### config.mk
export PLATFORM = asap7
export DESIGN_NAME = cla_nibble_serial_adder
export DESIGN_NICKNAME = d
export VERILOG_FILES = /design/src/rtl/cla_nibble_serial_adder.sv
export SDC_FILE = /design/constraint.sdc
export NUM_CORES = 1
export LEC_CHECK = 0
export BUFFER_PORTS_ARGS = -buffer_cell BUFx2_ASAP7_75t_R
export CORE_MARGIN = 1.5
export CORE_UTILIZATION = 49
export CORNER = BC
export DETAILED_ROUTE_END_ITERATION = 8
export PLACE_DENSITY_LB_ADDON = 0.05
export SLEW_MARGIN = 30
export SYNTH_ARGS = -nofsm -noshare
export SYNTH_HDL_FRONTEND = slang
export SYNTH_SLANG_ARGS = --single-unit
### constraint.sdc
# times in ps, capacitances in fF
create_clock -name clk -period 413 [get_ports clk]
set_clock_uncertainty 15 [all_clocks]
set_input_delay 82.6 -clock clk [delete_from_list [all_inputs] [get_ports clk]]
set_output_delay 82.6 -clock clk [all_outputs]
set_load 1 [all_outputs]
### src/rtl/cla_nibble_serial_adder.sv
// cla_nibble_serial_adder: a WIDTH-bit adder that reuses one 4-bit CLA slice
// over WIDTH/4 cycles, least significant nibble first. The carry between
// nibbles is held in a register. Operands come in and results go out over
// valid/ready handshakes.
//
// Optional feature: define CLA_SEQ_OVERFLOW_EN to add the `ovf` output.
// `ovf` is a registered two's-complement overflow flag. It is computed from
// the latched operands and follows the same valid/hold rules as `sum`.
module cla_nibble_serial_adder #(
  parameter int WIDTH = 16
) (
  input  logic             clk,
  input  logic             rst_n,
  input  logic             in_valid,
  output logic             in_ready,
  input  logic [WIDTH-1:0] a,
  input  logic [WIDTH-1:0] b,
  input  logic             cin,
  output logic             out_valid,
  input  logic             out_ready,
  output logic [WIDTH-1:0] sum,
  output logic             cout,
  output logic             busy
`ifdef CLA_SEQ_OVERFLOW_EN
  ,
  output logic             ovf
`endif
);

  localparam int NIBBLES = WIDTH / 4;
  // One extra bit so the counter type never wraps, even when NIBBLES is a power of two.
  localparam int CW = $clog2(NIBBLES) + 1;
  localparam logic [CW-1:0] LAST_NIB = CW'(NIBBLES - 1);

  // Refuse to build with a width the nibble slicing cannot cover exactly.
  if ((WIDTH % 4) != 0 || WIDTH < 4) begin : g_bad_width
    $error("cla_nibble_serial_adder: WIDTH must be a multiple of 4 and >= 4");
  end

  typedef enum logic [1:0] {
    IDLE = 2'd0,
    RUN  = 2'd1,
    DONE = 2'd2
  } state_t;

  state_t           state_reg;
  logic [WIDTH-1:0] a_reg;
  logic [WIDTH-1:0] b_reg;
  logic             carry_reg;
  logic [CW-1:0]    cnt_reg;
  logic [WIDTH-1:0] sum_reg;
  logic             cout_reg;
  logic             in_ready_reg;
  logic             out_valid_reg;
  logic             busy_reg;
`ifdef CLA_SEQ_OVERFLOW_EN
  logic             ovf_reg;
`endif

  // Nibble views of the latched operands. The slice is fed only from registers.
  logic [3:0] a_nib [NIBBLES];
  logic [3:0] b_nib [NIBBLES];

  for (genvar gi = 0; gi < NIBBLES; gi++) begin : g_nib
    assign a_nib[gi] = a_reg[4*gi +: 4];
    assign b_nib[gi] = b_reg[4*gi +: 4];
  end

  logic [3:0] slice_a;
  logic [3:0] slice_b;
  logic [3:0] slice_s;
  logic       slice_c;

  // Steer the nibble selected by the counter into the shared slice.
  always_comb begin
    slice_a = '0;
    slice_b = '0;
    for (int i = 0; i < NIBBLES; i++) begin
      if (cnt_reg == CW'(i)) begin
        slice_a = a_nib[i];
        slice_b = b_nib[i];
      end
    end
  end

  cla_4bit u_slice (
    .a     (slice_a),
    .b     (slice_b),
    .c_in  (carry_reg),
    .s     (slice_s),
    .c_out (slice_c)
  );

  // Control FSM with its datapath registers. The handshake outputs are registered.
  always_ff @(posedge clk or negedge rst_n) begin
    if (!rst_n) begin
      state_reg     <= IDLE;
      a_reg         <= '0;
      b_reg         <= '0;
      carry_reg     <= 1'b0;
      cnt_reg       <= '0;
      sum_reg       <= '0;
      cout_reg      <= 1'b0;
      in_ready_reg  <= 1'b1;
      out_valid_reg <= 1'b0;
      busy_reg      <= 1'b0;
`ifdef CLA_SEQ_OVERFLOW_EN
      ovf_reg       <= 1'b0;
`endif
    end else begin
      unique case (state_reg)
        IDLE: begin
          if (in_valid) begin
            a_reg        <= a;
            b_reg        <= b;
            carry_reg    <= cin;
            cnt_reg      <= '0;
            in_ready_reg <= 1'b0;
            busy_reg     <= 1'b1;
            state_reg    <= RUN;
          end
        end
        RUN: begin
          // Write the current nibble of the sum. The other nibbles keep their values.
          for (int i = 0; i < NIBBLES; i++) begin
            if (cnt_reg == CW'(i)) begin
              sum_reg[4*i +: 4] <= slice_s;
            end
          end
          carry_reg <= slice_c;
          if (cnt_reg == LAST_NIB) begin
            cout_reg      <= slice_c;
`ifdef CLA_SEQ_OVERFLOW_EN
            // slice_s[3] is the final sum MSB on this cycle.
            ovf_reg       <= a_reg[WIDTH-1] ^ b_reg[WIDTH-1] ^ slice_s[3] ^ slice_c;
`endif
            cnt_reg       <= '0;
            out_valid_reg <= 1'b1;
            state_reg     <= DONE;
          end else begin
            cnt_reg <= cnt_reg + 1'b1;
          end
        end
        DONE: begin
          if (out_ready) begin
            out_valid_reg <= 1'b0;
            busy_reg      <= 1'b0;
            in_ready_reg  <= 1'b1;
            state_reg     <= IDLE;
          end
        end
        default: begin
          state_reg <= IDLE;
        end
      endcase
    end
  end

  assign in_ready  = in_ready_reg;
  assign out_valid = out_valid_reg;
  assign busy      = busy_reg;
  assign sum       = sum_reg;
  assign cout      = cout_reg;
`ifdef CLA_SEQ_OVERFLOW_EN
  assign ovf       = ovf_reg;
`endif

endmodule

// cla_4bit: a 4-bit carry-lookahead slice. Every carry is written out as a
// flat generate/propagate equation, so no carry ripples between bits.
module cla_4bit (
  input  logic [3:0] a,
  input  logic [3:0] b,
  input  logic       c_in,
  output logic [3:0] s,
  output logic       c_out
);

  logic [3:0] g;
  logic [3:0] p;
  logic       c1;
  logic       c2;
  logic       c3;
  logic       c4;

  assign g  = a & b;
  assign p  = a ^ b;
  assign c1 = g[0] | (p[0] & c_in);
  assign c2 = g[1] | (p[1] & g[0]) | (p[1] & p[0] & c_in);
  assign c3 = g[2] | (p[2] & g[1]) | (p[2] & p[1] & g[0]) | (p[2] & p[1] & p[0] & c_in);
  assign c4 = g[3] | (p[3] & g[2]) | (p[3] & p[2] & g[1]) | (p[3] & p[2] & p[1] & g[0])
            | (p[3] & p[2] & p[1] & p[0] & c_in);

  assign s     = p ^ {c3, c2, c1, c_in};
  assign c_out = c4;

endmodule
==> results list <==
* Initial detailed-routing violation count: 65
- Sequential share of power: between 30% and 40%
- Number of nets in the layout: between 400 and 500
- The later pin in the worst-skew pair is clocked with a latency of about 45 ps.
- Setup Fix Bufs, Post-CTS: 0
- From synthesis to final layout, the design area changed by 19.15%.
- After detailed routing, the total wire length is ~850 um.
- The mapped netlist covers 45.45 um2.
- The final critical path takes up 75.98% of the cycle.
- Leading cell types by count after synthesis: DFFASRHQNx1_ASAP7_75t_R, AO21x1_ASAP7_75t_R, INVx1_ASAP7_75t_R
- Synthesis produced a netlist whose cell count is ~300.
* Share of the yosys chip area belonging to registers: 48.38%
* Switching share of power: 40.69%
- CTS tree: built
- Kind of end point of the critical path: register
- 0 antenna diodes ended up in the layout.
- Internal power contribution: 820.3 uW
- RSZ-0062 raised after global routing: false
* Routed length per placed instance: roughly 1.7 um
- Across the VDD grid, the largest voltage drop is between 6 and 7 mV.
* Power per unit of standard cell area: 25540 mW/mm2
* Via count: roughly 3000
- Cell with the biggest individual delay on the critical path: DFFASRHQNx1_ASAP7_75t_R
- Data on the critical path is required at its endpoint by 437 ps.
* Synthesized area per cell: 0.1500 um2
- Footprint of the flip-flops and latches: about 22 um2
- Maximum net fanout on the critical path: 24
- In this run the biggest area consumer among cell types represents 48.38% of the synthesized area.
* Clock Pin Slew Worst Setup and Hold Paths: 23 ps
- The final count of pins violating max slew was 0.
* Cells traversed along the worst timing path: INVx2, OR4x1, OA211x2, FAx1, AO21x1
- For this run, the leading register cell type out of synthesis is DFFASRHQNx1_ASAP7_75t_R.
- Number of antenna-violating nets in the routed design: 0
- The synthesized design spends more area on one cell type than any other, namely DFFASRHQNx1_ASAP7_75t_R.
* Core Region: 90.83 um2
- For this run, the number of Yosys warnings is 1.
* Class of the worst hold path: reg2reg
- First-pass iteration count of the detailed router: 3
* Final-layout fill cell count: between 500 and 600
- The clock drives between 50 and 60 sinks.
- Total of buffers placed on input and output ports: 56
- Site Rows: 35
- In this run, synthesis produced a sequential element count of a little under 60.
* Total length of routed M3 wires: about 400 um
* CP max stage delay: 102 ps
- After detailed routing, the number of remaining DRC violations is 0.
* Leak Pwr: 0.02408 uW
* Starting density of the core: 50.03%
- Normalized max-slew margin: 55.26%
* Number of ports placed on the die boundary: 57
- Kind of critical path: reg2reg
- Die width: ~13 um
- DR vias/cell: 6.101
- In the detailed route, the total length drawn on M4 is 67 um.
- Of the total power, the clock network draws 11.5%.
- Most common cell in the synthesized netlist: DFFASRHQNx1_ASAP7_75t_R
- Share of cells above drive strength 1: 33.33%
* Area contributors post-synth: DFFASRHQNx1_ASAP7_75t_R, AO21x1_ASAP7_75t_R, NOR2x1_ASAP7_75t_R
- Data on the critical path arrives at its endpoint at 338 ps.
* Vias in the first global route: 2821
- TritonCTS Buffers: 9
* Count of endpoints failing setup in the final report: 0
* Maximum number of pins on one net before global-route repair: 42
- Gr usage total: 6.771%
- Timing would allow up to 3187 MHz.
* Share of synthesized flip-flops with an asynchronous set or reset: 100.0%
- Final weighted congestion of routability-driven global placement: approximately 0.55
- Final total negative setup slack: 0 ps
- Max-cap violations in this run came to 0.
- The clock passes through at most 2 buffers.
* Net switching power of the design: 562.9 uW
- Post-synthesis cell type count: 35
- The flow ran to the end, and the final reports show no timing, DRC or antenna violations.
- Area of the multi-input gates: 19.71 um2
* Maximum level of the CTS H-tree: 3
- The total overflow left after global routing is 0.
- Wire length the detailed router placed on M2: roughly 340 um
* Die footprint: 159.5 um2
- At the pin with the least slew margin, the transition time is roughly 140 ps.
- Cts-stage hold buffer count: 0
- For this run, the share of the core covered by cells in the final layout is 59.61%.
- In this run the vertical extent of the chip is 12.63 um.
- The first global-routing pass estimated ~1.4 mm of wire.
- Root buffer cell: BUFx2_ASAP7_75t_R
* Shortest period the worst path allows: 313.8 ps
- Number of gates resized after CTS: 0
- Final hold viol count: 0
- Detailed Place HPWL: 656 um
- The worst setup path is launched from a register.
- Combinational group share of total power: 56.5%
[cells by family after synthesis]
group | after synthesis | share of synthesized area (%)
xor gates and xnor gates | 5 | 1.765
adders and majority gates | 2 | 0.8983
other | 1 | 0.09625
buffers and inverters | 60 | 8.149
and+or+nand+nor | 87 | 17.26
DFF | 58 | 48.38
AOI/OAI and AO/OA | 90 | 23.45
[power by group through the flow]
stage / combinational [uW] / sequential (uW) / clock, uW
2_1_floorplan: 722 / 423 / 0
3_3_place_gp: 778 / 449 / 0
3_5_place_dp: 787 / 449 / 0
4_1_cts: 789 / 443 / 162
5_1_grt: 824 / 449 / 170
6_report: 781 / 442 / 159
[cell usage in the layout (no fill, tap or decap), types with 4 or more instances in the layout]
cell                      n
BUFx2_ASAP7_75t_R        66
DFFASRHQNx1_ASAP7_75t_R  58
AO21x1_ASAP7_75t_R       47
OR4x1_ASAP7_75t_R         7
OA21x2_ASAP7_75t_R        6
AO211x2_ASAP7_75t_R       4
AO31x2_ASAP7_75t_R        4
AND4x1_ASAP7_75t_R        5
OR3x1_ASAP7_75t_R         4
NOR2x1_ASAP7_75t_R       29
AND2x2_ASAP7_75t_R       24
INVx1_ASAP7_75t_R        39
OA211x2_ASAP7_75t_R       7
TIEHIx1_ASAP7_75t_R      58
NAND2x1_ASAP7_75t_R      11
OA22x2_ASAP7_75t_R        5
AND3x1_ASAP7_75t_R        4
AOI21x1_ASAP7_75t_R       4
[area by class of cell]
cell class                      instances  share of cell area, %
Clock buffer                           13                  2.531
Multi-Input combinational cell        184                  36.40
Tie cell                               58                  4.685
Timing Repair Buffer                   59                  8.024
Tap cell                               70                  3.770
Clock inverter                          3                 0.4308
Inverter                               42                  3.554
Sequential cell                        58                  40.60
[path summary, 6_finish.rpt]
kind | slack, ps | endpoint | cells after the start | start
max in group asynchronous | 265 | sum[5] | 2 | rst_n
min | 23 | busy | 1 | busy
min in group asynchronous | 42 | b_reg[2] | 1 | rst_n
min reg2reg | 23 | busy | 1 | busy
max | 99 | sum[9] | 5 | cnt_reg[0]
max reg2reg | 99 | sum[9] | 5 | cnt_reg[0]
[metrics by stage]
stage          worst slack, ps  power [uW]  hold WS [ps]  instance area [um2]  std cells
6_report                 99.22        1383         23.18                54.15        487
5_1_grt                  90.37        1443         25.22                54.15        487
4_1_cts                  98.53        1393         23.56                54.15        487
3_5_place_dp             102.7        1236         23.44                52.55        471
3_3_place_gp             108.9        1227         23.14                52.55        471
2_1_floorplan            115.9        1145         22.07                47.94        360
[worst max-delay path, delay by kind of cell, from the launching register on]
| kind | cells | cell delay (ps) |
|---|---|---|
| AO/OA/AOI/OAI | 2 | 65 |
| adder cells (fa/ha/maj) | 1 | 60 |
| buffers and inverters | 1 | 32 |
| flip-flops | 1 | 102 |
| AND/OR/NAND/NOR | 1 | 30 |
[layer usage]
metal | track usage [%] | part of all wire, %
M2 | 15.27 | 40
M3 | 12.70 | 47
M4 | 2.505 | 7.9
M5 | 2.880 | 4.6
M6 | 0 | 0
M7 | 0 | 0
Note: power is estimated with default switching activity, not from simulation.
